===== config.mk =====
export PLATFORM = asap7
export DESIGN_NAME = keypad_number_entry_flat
export DESIGN_NICKNAME = d
export VERILOG_FILES = /design/src/rtl/keypad_number_entry_if.sv /design/src/rtl/keypad_number_entry.sv /design/src/flat_wrapper.sv
export SDC_FILE = /design/constraint.sdc
export NUM_CORES = 1
export LEC_CHECK = 0
export BUFFER_PORTS_ARGS = -buffer_cell BUFx2_ASAP7_75t_R
export CAP_MARGIN = 20
export CORE_UTILIZATION = 25
export CORNER = BC
export DETAILED_ROUTE_END_ITERATION = 12
export SLEW_MARGIN = 20
export SYNTH_ARGS = -nofsm -noshare
export SYNTH_HDL_FRONTEND = slang
export SYNTH_SLANG_ARGS = --single-unit
export TNS_END_PERCENT = 100

===== constraint.sdc =====
# times in ps, capacitances in fF
create_clock -name clk -period 1370 [get_ports clk]
set_input_delay 411 -clock clk [delete_from_list [all_inputs] [get_ports clk]]
set_output_delay 411 -clock clk [all_outputs]
set_load 0.5 [all_outputs]

===== src/rtl/keypad_number_entry_if.sv =====
// Keypad/number-entry bundle: keypad row/column lines plus the number
// register and key-event outputs that feed the display.
interface keypad_number_entry_if;
    logic [3:0]  col_in;
    logic [3:0]  row_out;
    logic [23:0] number_sig;
    logic [3:0]  key_code;
    logic        key_valid;

    modport master (
        output col_in,
        input  row_out,
        input  number_sig,
        input  key_code,
        input  key_valid
    );

    modport slave (
        input  col_in,
        output row_out,
        output number_sig,
        output key_code,
        output key_valid
    );
endinterface


===== src/rtl/keypad_number_entry.sv =====
// 4x4 matrix keypad scanner with frame-level debounce.
// Each accepted key is shifted into a six-digit hex number register.
module keypad_number_entry #(
    parameter int SCAN_DIV        = 50000,
    parameter int DEBOUNCE_FRAMES = 20
) (
    input  logic                  clk,
    input  logic                  rst_n,
    keypad_number_entry_if.slave  bus
);

    localparam int DIV_W = (SCAN_DIV > 2) ? $clog2(SCAN_DIV) : 1;
    localparam int CNT_W = $clog2(DEBOUNCE_FRAMES + 1);
    localparam logic [DIV_W-1:0] DIV_LAST = DIV_W'(SCAN_DIV - 1);
    localparam logic [CNT_W-1:0] CNT_LAST = CNT_W'(DEBOUNCE_FRAMES);

    typedef enum logic [1:0] {
        ST_IDLE      = 2'd0,
        ST_CHECK     = 2'd1,
        ST_HELD      = 2'd2,
        ST_REL_CHECK = 2'd3
    } state_t;

    function automatic logic [4:0] low_count(input logic [15:0] v);
        logic [4:0] n;
        n = 5'd0;
        for (int i = 0; i < 16; i++) begin
            n = n + {4'd0, v[i]};
        end
        return n;
    endfunction

    // Only meaningful when exactly one bit is set: the OR then equals its index.
    function automatic logic [3:0] low_index(input logic [15:0] v);
        logic [3:0] idx;
        idx = 4'd0;
        for (int i = 0; i < 16; i++) begin
            idx = idx | (v[i] ? 4'(i) : 4'd0);
        end
        return idx;
    endfunction

    logic [3:0]       r_col_meta;
    logic [3:0]       r_col_sync;
    logic [DIV_W-1:0] r_div;
    logic [1:0]       r_row;
    logic [3:0]       r_row_out;
    logic [11:0]      r_frame_low;
    state_t           r_state;
    logic [3:0]       r_cand;
    logic [CNT_W-1:0] r_cnt;
    logic [23:0]      r_number;
    logic [3:0]       r_key_code;
    logic             r_key_valid;

    logic             w_tick;
    logic             w_frame_done;
    logic [1:0]       w_row_next;
    logic [15:0]      w_frame_vec;
    logic [4:0]       w_low_cnt;
    logic [3:0]       w_code;
    logic             w_none;
    logic             w_single;
    logic [CNT_W-1:0] w_cnt_inc;
    state_t           w_state_next;
    logic [3:0]       w_cand_next;
    logic [CNT_W-1:0] w_cnt_next;
    logic             w_accept;

    assign w_tick       = (r_div == DIV_LAST);
    assign w_frame_done = w_tick && (r_row == 2'd3);
    assign w_row_next   = r_row + 2'd1;
    assign w_frame_vec  = {~r_col_sync, r_frame_low};
    assign w_low_cnt    = low_count(w_frame_vec);
    assign w_code       = low_index(w_frame_vec);
    assign w_none       = (w_low_cnt == 5'd0);
    assign w_single     = (w_low_cnt == 5'd1);
    assign w_cnt_inc    = r_cnt + CNT_W'(1);

    // Two-flop synchronizer for the asynchronous column inputs.
    always_ff @(posedge clk or negedge rst_n) begin
        if (!rst_n) begin
            r_col_meta <= 4'b1111;
            r_col_sync <= 4'b1111;
        end else begin
            r_col_meta <= bus.col_in;
            r_col_sync <= r_col_meta;
        end
    end

    // Row-slot divider.
    always_ff @(posedge clk or negedge rst_n) begin
        if (!rst_n) begin
            r_div <= '0;
        end else if (w_tick) begin
            r_div <= '0;
        end else begin
            r_div <= r_div + DIV_W'(1);
        end
    end

    // Row advance and per-row column capture; row 3 is consumed directly at frame end.
    always_ff @(posedge clk or negedge rst_n) begin
        if (!rst_n) begin
            r_row       <= 2'd0;
            r_row_out   <= 4'b1110;
            r_frame_low <= 12'd0;
        end else if (w_tick) begin
            r_row     <= w_row_next;
            r_row_out <= ~(4'b0001 << w_row_next);
            case (r_row)
                2'd0:    r_frame_low[3:0]  <= ~r_col_sync;
                2'd1:    r_frame_low[7:4]  <= ~r_col_sync;
                2'd2:    r_frame_low[11:8] <= ~r_col_sync;
                default: r_frame_low       <= r_frame_low;
            endcase
        end else begin
            r_row     <= r_row;
            r_row_out <= r_row_out;
        end
    end

    // Debounce state register.
    always_ff @(posedge clk or negedge rst_n) begin
        if (!rst_n) begin
            r_state <= ST_IDLE;
            r_cand  <= 4'd0;
            r_cnt   <= '0;
        end else begin
            r_state <= w_state_next;
            r_cand  <= w_cand_next;
            r_cnt   <= w_cnt_next;
        end
    end

    // Debounce next-state logic, evaluated once per completed frame.
    always_comb begin
        w_state_next = r_state;
        w_cand_next  = r_cand;
        w_cnt_next   = r_cnt;
        w_accept     = 1'b0;
        if (w_frame_done) begin
            case (r_state)
                ST_IDLE: begin
                    if (w_single) begin
                        w_state_next = ST_CHECK;
                        w_cand_next  = w_code;
                        w_cnt_next   = CNT_W'(1);
                    end else begin
                        w_cnt_next   = '0;
                    end
                end
                ST_CHECK: begin
                    if (w_single && (w_code == r_cand)) begin
                        if (w_cnt_inc == CNT_LAST) begin
                            w_state_next = ST_HELD;
                            w_cnt_next   = '0;
                            w_accept     = 1'b1;
                        end else begin
                            w_cnt_next   = w_cnt_inc;
                        end
                    end else begin
                        w_state_next = ST_IDLE;
                        w_cnt_next   = '0;
                    end
                end
                ST_HELD: begin
                    if (w_none) begin
                        w_state_next = ST_REL_CHECK;
                        w_cnt_next   = CNT_W'(1);
                    end else begin
                        w_cnt_next   = '0;
                    end
                end
                ST_REL_CHECK: begin
                    if (w_none) begin
                        if (w_cnt_inc == CNT_LAST) begin
                            w_state_next = ST_IDLE;
                            w_cnt_next   = '0;
                        end else begin
                            w_cnt_next   = w_cnt_inc;
                        end
                    end else begin
                        w_state_next = ST_HELD;
                        w_cnt_next   = '0;
                    end
                end
                default: begin
                    w_state_next = ST_IDLE;
                    w_cnt_next   = '0;
                end
            endcase
        end else begin
            w_state_next = r_state;
        end
    end

    // Registered accept action: shift in the digit and pulse key_valid.
    always_ff @(posedge clk or negedge rst_n) begin
        if (!rst_n) begin
            r_number    <= 24'h000000;
            r_key_code  <= 4'd0;
            r_key_valid <= 1'b0;
        end else begin
            r_key_valid <= w_accept;
            if (w_accept) begin
                r_number   <= {r_number[19:0], r_cand};
                r_key_code <= r_cand;
            end else begin
                r_number   <= r_number;
                r_key_code <= r_key_code;
            end
        end
    end

    assign bus.row_out    = r_row_out;
    assign bus.number_sig = r_number;
    assign bus.key_code   = r_key_code;
    assign bus.key_valid  = r_key_valid;

endmodule


===== src/flat_wrapper.sv =====
// flat-port wrapper written by rule: the top's interface ports become plain ports
module keypad_number_entry_flat 
#(
    parameter int SCAN_DIV        = 50000,
    parameter int DEBOUNCE_FRAMES = 20
)
  (clk, rst_n, bus_col_in, bus_row_out, bus_number_sig, bus_key_code, bus_key_valid);
  keypad_number_entry_if bus_i ();
  input  logic clk;
  input  logic rst_n;
  input wire logic [$bits(bus_i.col_in)-1:0] bus_col_in;
  output wire logic [$bits(bus_i.row_out)-1:0] bus_row_out;
  output wire logic [$bits(bus_i.number_sig)-1:0] bus_number_sig;
  output wire logic [$bits(bus_i.key_code)-1:0] bus_key_code;
  output wire logic [$bits(bus_i.key_valid)-1:0] bus_key_valid;
  assign bus_i.col_in = bus_col_in;
  assign bus_row_out = bus_i.row_out;
  assign bus_number_sig = bus_i.number_sig;
  assign bus_key_code = bus_i.key_code;
  assign bus_key_valid = bus_i.key_valid;
  keypad_number_entry #(.SCAN_DIV(SCAN_DIV), .DEBOUNCE_FRAMES(DEBOUNCE_FRAMES)) u_core (.clk(clk), .rst_n(rst_n), .bus(bus_i));
endmodule

Word-level counts from Yosys, hierarchy flattened. Cells that the tools add are included.

$add $sub $neg: 18. Equality and inequality tests: 14. Shift-type cells: 1. Muxes and demuxes: 33. Bitwise gates (word level): 16. Reduce and logical (&&, ||, !) cells: 10.

Operator list (count): 5-bit by 1-bit adder with 5-bit output (14); 4-bit bitwise OR (14); 4-bit 2-to-1 mux (8); 5-bit case mux with 4 select lines (1); 16-bit by 1-bit adder with 16-bit output (second input constant) (1); 16-bit equality test (second input constant) (1); 16-bit 2-to-1 mux (1); 2-bit 2-to-1 mux (8); 5-bit 2-to-1 mux (3); 3-bit 2-to-1 mux (4); 2-bit equality test (second input constant) (4); 4-bit inverter (2); 2-bit case mux with 4 select lines (1); 1-bit 2-to-1 mux (7); 3-bit != test (second input constant) (2); 2-bit AND reduction (3); 5-bit by 1-bit adder with 5-bit output (second input constant) (1); 5-bit by 1-bit equality test with 1-bit output (second input constant) (1); 5-bit equality test (second input constant) (1); 5-bit zero test (1); 5-bit AND reduction (1); 2-bit by 1-bit equality test with 1-bit output (second input constant) (2); 4-bit equality test (1); 2-bit zero test (2); other kinds (6) (8).

Flip-flop bits (word level): 82. Bits of input ports: 6. Output and inout bits: 33. Logic and storage cells: 106.

Longest topological paths before layout. Gate-level depths: netlist of run 1.

Word-level depth: 20. Depth in mapped cells: 20. Depth with buffers taken out: 19.

Worst setup path after synthesis of run 1. OpenSTA, ideal clock, no wires.

Path kind: reg-to-reg. Start: register u_core.r_frame_low[1]. End: register u_core.r_key_code[0] (netlist: u_core.bus.key_code[0]). Arrival: 476.5 ps. Data required time: 1355.3 ps. Slack: 878.9 ps. Stages on the path, launching flop included: 21. Buffers on the path: 1. Path through: DFFASRHQNx1 > XNOR2x2 > FAx1 > INVx1 > FAx1 > INVx1 > FAx1 > INVx1 > FAx1 > INVx1 > FAx1 > INVx1 > FAx1 > AND3x1 > AND3x1 > OA211x2 > AND5x1 > NAND3x2 > NOR3x1 > BUFx2 > OA21x2.

Longest elaborated chain between the ends: 20. Elaborated cells on any way between the ends: 36. Those cells by class: add/sub: 15; eq/ne: 2; mux: 4; bitwise: 14; reduce/logical: 1.

Ends and longest elaborated chain: start: declaration (RTL line keypad_number_entry.sv:48) `logic [11:0] r_frame_low;`; start signal: assignment (RTL line keypad_number_entry.sv:112) `2'd0: r_frame_low[3:0] <= ~r_col_sync;`; start signal: assignment (RTL line keypad_number_entry.sv:115) `default: r_frame_low <= r_frame_low;`; 1-bit by 1-bit adder with 2-bit output or 1-bit 2-to-1 mux (tied branches) (RTL line keypad_number_entry.sv:28, keypad_number_entry.sv:38); 5-bit by 1-bit adder with 5-bit output or 4-bit bitwise OR (tied branches) (14 in series) (RTL line keypad_number_entry.sv:28, keypad_number_entry.sv:38); 5-bit by 1-bit equality test with 1-bit output or 4-bit equality test (tied branches) (RTL line keypad_number_entry.sv:77, keypad_number_entry.sv:154); 1-bit logical AND * (RTL line keypad_number_entry.sv:154) `if (w_single && (w_code == r_cand)) begin`; 1-bit 2-to-1 mux * (RTL line keypad_number_entry.sv:154); 1-bit 2-to-1 mux * (RTL line keypad_number_entry.sv:143) `case (r_state)`; 1-bit 2-to-1 mux * (RTL line keypad_number_entry.sv:142) `if (w_frame_done) begin`; end signal: assignment (RTL line keypad_number_entry.sv:208) `r_key_code <= r_cand;`; end signal: assignment (RTL line keypad_number_entry.sv:211) `r_key_code <= r_key_code;`; end: declaration (RTL line keypad_number_entry.sv:53) `logic [3:0] r_key_code;`.

Every way passes the cells marked *; elsewhere a longest branch is shown, timed or not. A chain may end at the register's enable or synchronous reset.

Final worst setup path of run 1.
Start: register u_core.r_frame_low[1]. End: register u_core.r_number[19] (netlist: u_core.bus.number_sig[19]).

Longest elaborated chain between the ends: 20. Elaborated cells on any way between the ends: 36. Those cells by class: add/sub: 15; eq/ne: 2; mux: 4; bitwise: 14; reduce/logical: 1.

Ends and longest elaborated chain: 1-bit by 1-bit adder with 2-bit output or 1-bit 2-to-1 mux (tied branches) (RTL line keypad_number_entry.sv:28, keypad_number_entry.sv:38); 5-bit by 1-bit adder with 5-bit output or 4-bit bitwise OR (tied branches) (14 in series) (RTL line keypad_number_entry.sv:28, keypad_number_entry.sv:38); 5-bit by 1-bit equality test with 1-bit output or 4-bit equality test (tied branches) (RTL line keypad_number_entry.sv:77, keypad_number_entry.sv:154); 1-bit logical AND * (RTL line keypad_number_entry.sv:154); 1-bit 2-to-1 mux * (RTL line keypad_number_entry.sv:154); 1-bit 2-to-1 mux * (RTL line keypad_number_entry.sv:143); 1-bit 2-to-1 mux * (RTL line keypad_number_entry.sv:142); end signal: assignment (RTL line keypad_number_entry.sv:207) `r_number <= {r_number[19:0], r_cand};`; end signal: assignment (RTL line keypad_number_entry.sv:210) `r_number <= r_number;`; end: declaration (RTL line keypad_number_entry.sv:52) `logic [23:0] r_number;`.

Marked as above.

==> results.yml, run 1 <==
outcome:
  status: "completed"
sta:
  post-route-period-util_pct: 41.3
  fmax_ghz: 1.77
  skew_ps: 3.12
  slew_violations: 0
  tightestPinTransition_ps: 130
  hold_viol_final: 0
  fin_ws_ps: 804
  slew_headroom_pct: 59.4
  setup_violations: 0
  fin_setup_tns_ps: 0
  timing.final.crit_period_ps: 566
  grt_setup_unrepaired: "no"
clock_tree:
  ctsResizeCount: 0
  hold_buffers: 0
  htreeDepth: 3
  clk_latency_ps: 48
  post-cts-setup-buffers: 0
  clk_pin_slew_worst_paths_ps: 18
  cts_num_sinks: 78
  root_buffer: "BUFx4"
  cts_max_path_buffers: 2
  cts-buffers-inserted: 9
  cts_tree: "done"
hold_path:
  hold_class: "flip-flop to flip-flop"
  min_to: "u_core.r_col_sync[0]$_DFF_PN1_"
  min_from: "u_core.r_col_meta[0]$_DFF_PN1_"
  hold_path_depth: 1
worst_setup_path:
  start_kind: "flip-flop"
  cp_max_fo: 28
  end_kind: "flip-flop"
  r2r-start: "u_core.r_frame_low[1]$_DFFE_PN0P_"
  crit_start: "u_core.r_frame_low[1]$_DFFE_PN0P_"
  required_ps: 1404
  r2r_end: "u_core.bus.number_sig[19]$_DFFE_PN0P_"
  worst-setup-path-type: "flip-flop to flip-flop"
  reg2reg_slack_ps: 804
  arrival_ps: 601
  reg2reg_depth: 19
drt:
  drtIter0Drc: 97
  viasPerCell: 6.11
  via_count: 3696
  drcViolationCount: 0
  drt_wl_total_um: 1000
  antenna_left: 0
  drt_pre_antenna_iters: 4
  routedWlPerCell_um: 1.66
die:
  row_count: 55
  dieArea_um2: 295
  fp.dieH_um: 17.2
  coreArea_um2: 225
  start_util_pct: 25.7
  ioPinCount: 39
  die_w_um: 17.2
synthesis:
  ys_seq_area_share_pct: 51.3
  synth_cells: 378
  yosysWarnings: 1
  ys_types: 35
  syn_area_um2: 57.6
  avgSynthCellArea_um2: 0.152
  yosys_register_bits: 78
cells_and_area:
  antenna_cells: 0
  area_growth_pct: 17.8
  fill_cells: 1030
  drive_above_1_share_pct: 26.5
  final_core_util_pct: 30.2
  fin_nets: 506
placed_design:
  place.gp.congestion: 0.587
  preCtsSetupSlack_ps: 808
  hpwl_um: 732
  io_buffers: 38
power_and_ir_drop:
  ir_drop_mv: 0.475
  power.density_nw_per_um2: 1690
  power.leakage_nw: 32.1
job:
  maxCapViolCount: 0
global_routing:
  grt_max_degree: 70
  gr-usage-all-layers_pct: 4.38
  grt-ovfl-total: 0
  grt_pass1_vias: 3413
  grt_first_pass_wirelength_um: 1680
==> layout make-up <==
type	instances	area, um^2	area share, %
sequential	78	29.6	43.6
multi-input combinational	214	23.8	35.1
tie	78	3.41	5.03
tap	110	3.21	4.73
timing repair buffer	40	3.18	4.68
inverter	69	3.02	4.45
clock buffer	12	1.30	1.91
clock inverter	4	0.350	0.516
==> how the worst max path moves through the flow <==
| stage | to | slack [ps] |
|---|---|---|
| 2_1_floorplan | u_core.bus.key_code[0]$_DFFE_PN0P_ | 879 |
| 3_3_place_gp | u_core.bus.number_sig[20]$_DFFE_PN0P_ | 816 |
| 3_5_place_dp | u_core.bus.number_sig[19]$_DFFE_PN0P_ | 808 |
| 4_1_cts | u_core.bus.number_sig[19]$_DFFE_PN0P_ | 803 |
| 5_1_grt | u_core.bus.number_sig[19]$_DFFE_PN0P_ | 779 |
| 6_report | u_core.bus.number_sig[19]$_DFFE_PN0P_ | 804 |
==> sequential cells by signal (all words and copies together), names as in the netlist, 3 cells and up <==
signal,count
u_core.bus.number_sig,21
u_core.r_div,16
u_core.r_frame_low,12
u_core.r_cnt,5
u_core.bus.row_out,4
u_core.r_cand,4
u_core.r_col_meta,4
u_core.r_col_sync,4
u_core.bus.key_code,3
==> layer usage <==
| metal | track usage, % | wire length [um] | vias to the layer above | share of wire (%) |
|---|---|---|---|---|
| M1 | - | - | 1369 | - |
| M2 | 10.8 | 431 | 2140 | 43 |
| M3 | 7.95 | 460 | 169 | 46 |
| M4 | 1.89 | 94 | 18 | 9.4 |
| M5 | 0.936 | 16 | 0 | 1.6 |
| M6 | 0 | 0 | 0 | 0 |
| M7 | 0 | 0 | - | 0 |
==> cells by family after synthesis <==
group,after synthesis,share of synthesized area [%]
xor gates and xnor gates,15,4.17
adders and majority gates,10,3.54
buffers and inverters,85,7.26
AOI/OAI and AO/OA,77,14.5
other,1,0.0759
DFF,78,51.3
and+or+nand+nor,112,19.2
==> Yosys cell counts (all sizes together) <==
cell        n  area share [%]
INV        69             5.2
OA21       40             7.1
OR3        31             4.9
XOR2        5             1.4
AO221       1            0.25
OR2         1            0.15
XNOR2      10             2.8
NAND2      12             1.8
AND5        6             1.2
AO32        1            0.20
AO31        1            0.40
BUF        16             2.0
AOI22       1            0.25
AND3       13             2.0
AOI21      12             2.4
DFFASRHQN  78              51
AO21       10             1.5
AO22        2            0.46
AND4       15             2.7
NOR3        1            0.28
OR4         4            0.78
OAI22       1            0.25
NAND3       5             1.6
AND2        7             1.1
OA211       1            0.20
NOR2       17             2.7
OAI21       7             1.4
FA         10             3.5
TIEHI       1           0.076
==> cell usage in the layout, fill, tap and decap left out, types with 2 or more instances in the layout <==
cell | Yosys | layout
XOR2x2 | 5 | 5
OR3x4 | 2 | 2
AO21x1 | 10 | 10
INVx4 | 0 | 2
DFFASRHQNx1 | 78 | 78
AND4x1 | 15 | 15
NAND3x1 | 4 | 4
OA21x2 | 40 | 40
OR3x1 | 27 | 27
OR3x2 | 2 | 2
AOI21x1 | 12 | 12
AND2x2 | 7 | 7
TIEHIx1 | 1 | 78
XNOR2x2 | 10 | 10
INVx1 | 69 | 69
AND5x1 | 6 | 6
AND3x1 | 12 | 12
FAx1 | 10 | 10
NAND2x1 | 12 | 12
BUFx2 | 16 | 40
OAI21x1 | 7 | 7
OR4x2 | 3 | 3
BUFx4 | 0 | 9
AO22x1 | 2 | 2
NOR2x1 | 16 | 16
==> metrics by stage <==
step | total power (W) | hold WS (ps) | instance area [um^2] | instances
final | 0.000114 | 31.0 | 67.9 | 605
after global routing | 0.000119 | 32.2 | 67.9 | 605
after CTS | 0.000115 | 31.1 | 67.5 | 604
after detailed placement | 0.0000605 | 31.1 | 65.9 | 588
after global placement | 0.0000603 | 30.9 | 65.9 | 588
after floorplan | 0.0000579 | 30.8 | 61.0 | 455
==> critical path: stages, from the launching register on <==
cell         delay [ps]
DFFASRHQNx1          54
XNOR2x2              30
FAx1                 30
INVx1                15
FAx1                 31
INVx1                16
FAx1                 32
INVx1                15
FAx1                 29
INVx1                14
FAx1                 18
INVx1                12
FAx1                 21
AND3x1               20
AND3x1               18
OA211x2              21
AND5x1               38
NAND3x2              32
NOR3x1               71
OA21x2               31
==> power breakdown <==
group	total (W)	leakage (nW)	switching (W)	internal (W)
Clock	0.0000550	1.26	0.0000307	0.0000243
Combinational	0.00000932	22.8	0.00000671	0.00000259
Sequential	0.0000500	8.01	0.000000400	0.0000496
No activity file was read; power rests on OpenSTA's default activity.
==> run 2, diff against run 1 <==
==> constraint.sdc (replaced) <==
# times in ps, capacitances in fF
create_clock -name clk -period 570 [get_ports clk]
set_input_delay 171 -clock clk [delete_from_list [all_inputs] [get_ports clk]]
set_output_delay 171 -clock clk [all_outputs]
set_load 0.5 [all_outputs]
==> run 2 against run 1 <==
Clock skew increased by 0.18 ps. Count of clock-buffer cells in the layout is 1 lower. Flip-flop and latch count unchanged. Largest cell class unchanged. Routed wire length increased by 0.60%. First-iteration DRC count is 5.2% higher. Combinational power is 130% higher. Maximum frequency up 11%. Via count fell by 0.32%. Clock power grew to 2.5 times the previous value. Largest power group unchanged.
==> results.yml, run 2 (synthesis gave the netlist of run 1 again) <==
placed_design:
  preCtsSetupSlack_ps: 64.6
  hpwl_um: 745
  place.gp.congestion: 0.594
  io_buffers: 38
drt:
  drt_wl_total_um: 1010
  drtIter0Drc: 102
  routedWlPerCell_um: 1.67
  via_count: 3684
  viasPerCell: 6.09
  drcViolationCount: 0
  drt_pre_antenna_iters: 4
  antenna_left: 0
sta:
  slew_headroom_pct: 40.1
  slew_violations: 0
  fin_ws_ps: 59.4
  tightestPinTransition_ps: 192
  hold_viol_final: 0
  skew_ps: 3.30
  fin_setup_tns_ps: 0
  grt_setup_unrepaired: "no"
  whs_ps: 30.9
  post-route-period-util_pct: 89.6
  fmax_ghz: 1.96
  timing.final.crit_period_ps: 511
  setup_violations: 0
cells_and_area:
  antenna_cells: 0
  drive_above_1_share_pct: 26.5
  layout_common_cells: "DFFASRHQNx1, TIEHIx1, INVx1"
  fin_nets: 507
  final_core_util_pct: 30.2
  area_growth_pct: 17.6
  largest_register_ffs: 21
global_routing:
  gr-usage-m3_pct: 8.17
  m4_usage_pct: 2.06
  grt_busiest_layer: "M2"
  gr-usage-m2_pct: 10.6
  grt_first_pass_wirelength_um: 1690
  grt_max_degree: 49
  grt_pass1_vias: 3474
  gr-usage-all-layers_pct: 4.43
  grt-ovfl-total: 0
clock_tree:
  clk_pin_slew_worst_paths_ps: 19
  cts_num_sinks: 78
  cts_tree: "done"
  htreeDepth: 3
  clk_latency_ps: 49
  root_buffer: "BUFx4"
  cts_max_path_buffers: 2
  cts-buffers-inserted: 9
  hold_buffers: 0
  post-cts-setup-buffers: 0
  ctsResizeCount: 0
outcome:
  status: "completed"
worst_setup_path:
  cp_max_fo: 27
  required_ps: 604
  start_kind: "flip-flop"
  worst-setup-path-type: "flip-flop to flip-flop"
  reg2reg_depth: 20
  reg2reg_slack_ps: 59
  arrival_ps: 545
  end_kind: "flip-flop"
  r2r_end: "u_core.bus.number_sig[3]$_DFFE_PN0P_"
  r2r-start: "u_core.r_frame_low[1]$_DFFE_PN0P_"
die:
  die_w_um: 17.2
  coreArea_um2: 225
  dieArea_um2: 295
  row_count: 55
  ioPinCount: 39
  start_util_pct: 25.7
  fp.dieH_um: 17.2
hold_path:
  min_to: "u_core.r_col_sync[1]$_DFF_PN1_"
  hold_class: "flip-flop to flip-flop"
  min_from: "u_core.r_col_meta[1]$_DFF_PN1_"
  hold_path_depth: 1
power_and_ir_drop:
  ir_drop_mv: 1.29
  power.leakage_nw: 32.2
  finalPower_w: 0.000281
  power.density_nw_per_um2: 4150
job:
  maxCapViolCount: 0
[run 2: cell count changes in the layout (fill, tap and decap cells not counted)]
cell	change
BUFx12	+1
BUFx16f	-1
BUFx2	-2
BUFx3	+2
INVx3	+1
INVx4	-1
[run 2: layout make-up]
cell class	count	area, um^2
Clock buffer	11	1.39
Timing Repair Buffer	41	3.03
Sequential cell	78	29.6
Fill cell	1013	157
Tie cell	78	3.41
Clock inverter	4	0.335
Multi-Input combinational cell	214	23.8
Inverter	69	3.02
Tap cell	110	3.21
[run 2: how the worst max path moves through the flow]
stage                                      startpoint                              endpoint  slack [ps]  depth (start not counted)
detailed placement  u_core.r_frame_low[1]$_DFFE_PN0P_  u_core.bus.number_sig[3]$_DFFE_PN0P_          65                         20
floorplan           u_core.r_frame_low[1]$_DFFE_PN0P_    u_core.bus.key_code[0]$_DFFE_PN0P_          79                         20
CTS                 u_core.r_frame_low[1]$_DFFE_PN0P_  u_core.bus.number_sig[3]$_DFFE_PN0P_          61                         20
finish              u_core.r_frame_low[1]$_DFFE_PN0P_  u_core.bus.number_sig[3]$_DFFE_PN0P_          59                         20
global placement    u_core.r_frame_low[1]$_DFFE_PN0P_  u_core.bus.number_sig[3]$_DFFE_PN0P_          75                         20
global route           u_core.r_col_sync[2]$_DFF_PN1_  u_core.bus.number_sig[3]$_DFFE_PN0P_          37                         20
[run 2: report_power, final]
part	internal, W	switching [W]
Clock	0.0000655	0.0000739
Combinational	0.00000541	0.0000161
Sequential	0.000119	0.000000951
Total	0.000190	0.0000910
[run 2: worst max-delay path, stage by stage, from the launching register on]
cell	delay, ps
DFFASRHQNx1	54
XNOR2x2	30
FAx1	30
INVx1	15
FAx1	31
INVx1	16
FAx1	31
INVx1	15
FAx1	29
INVx1	14
FAx1	18
INVx1	13
FAx1	20
AND3x1	20
AND3x1	17
OA211x2	21
AND5x1	38
NAND3x2	10
BUFx3	30
OA21x2	27
AOI21x1	9
[run 2: routing by layer]
| metal | vias to the layer above | routed length, um |
|---|---|---|
| M1 | 1370 | - |
| M2 | 2123 | 413 |
| M3 | 174 | 485 |
| M4 | 17 | 98 |
| M5 | 0 | 12 |
| M6 | 0 | 0 |
| M7 | - | 0 |
[run 2: metrics by stage]
| stage | instances | cell area [um^2] |
|---|---|---|
| 2_1_floorplan | 455 | 61.0 |
| 3_3_place_gp | 590 | 66.1 |
| 3_5_place_dp | 590 | 66.1 |
| 4_1_cts | 605 | 67.8 |
| 5_1_grt | 605 | 67.8 |
| 6_report | 605 | 67.8 |
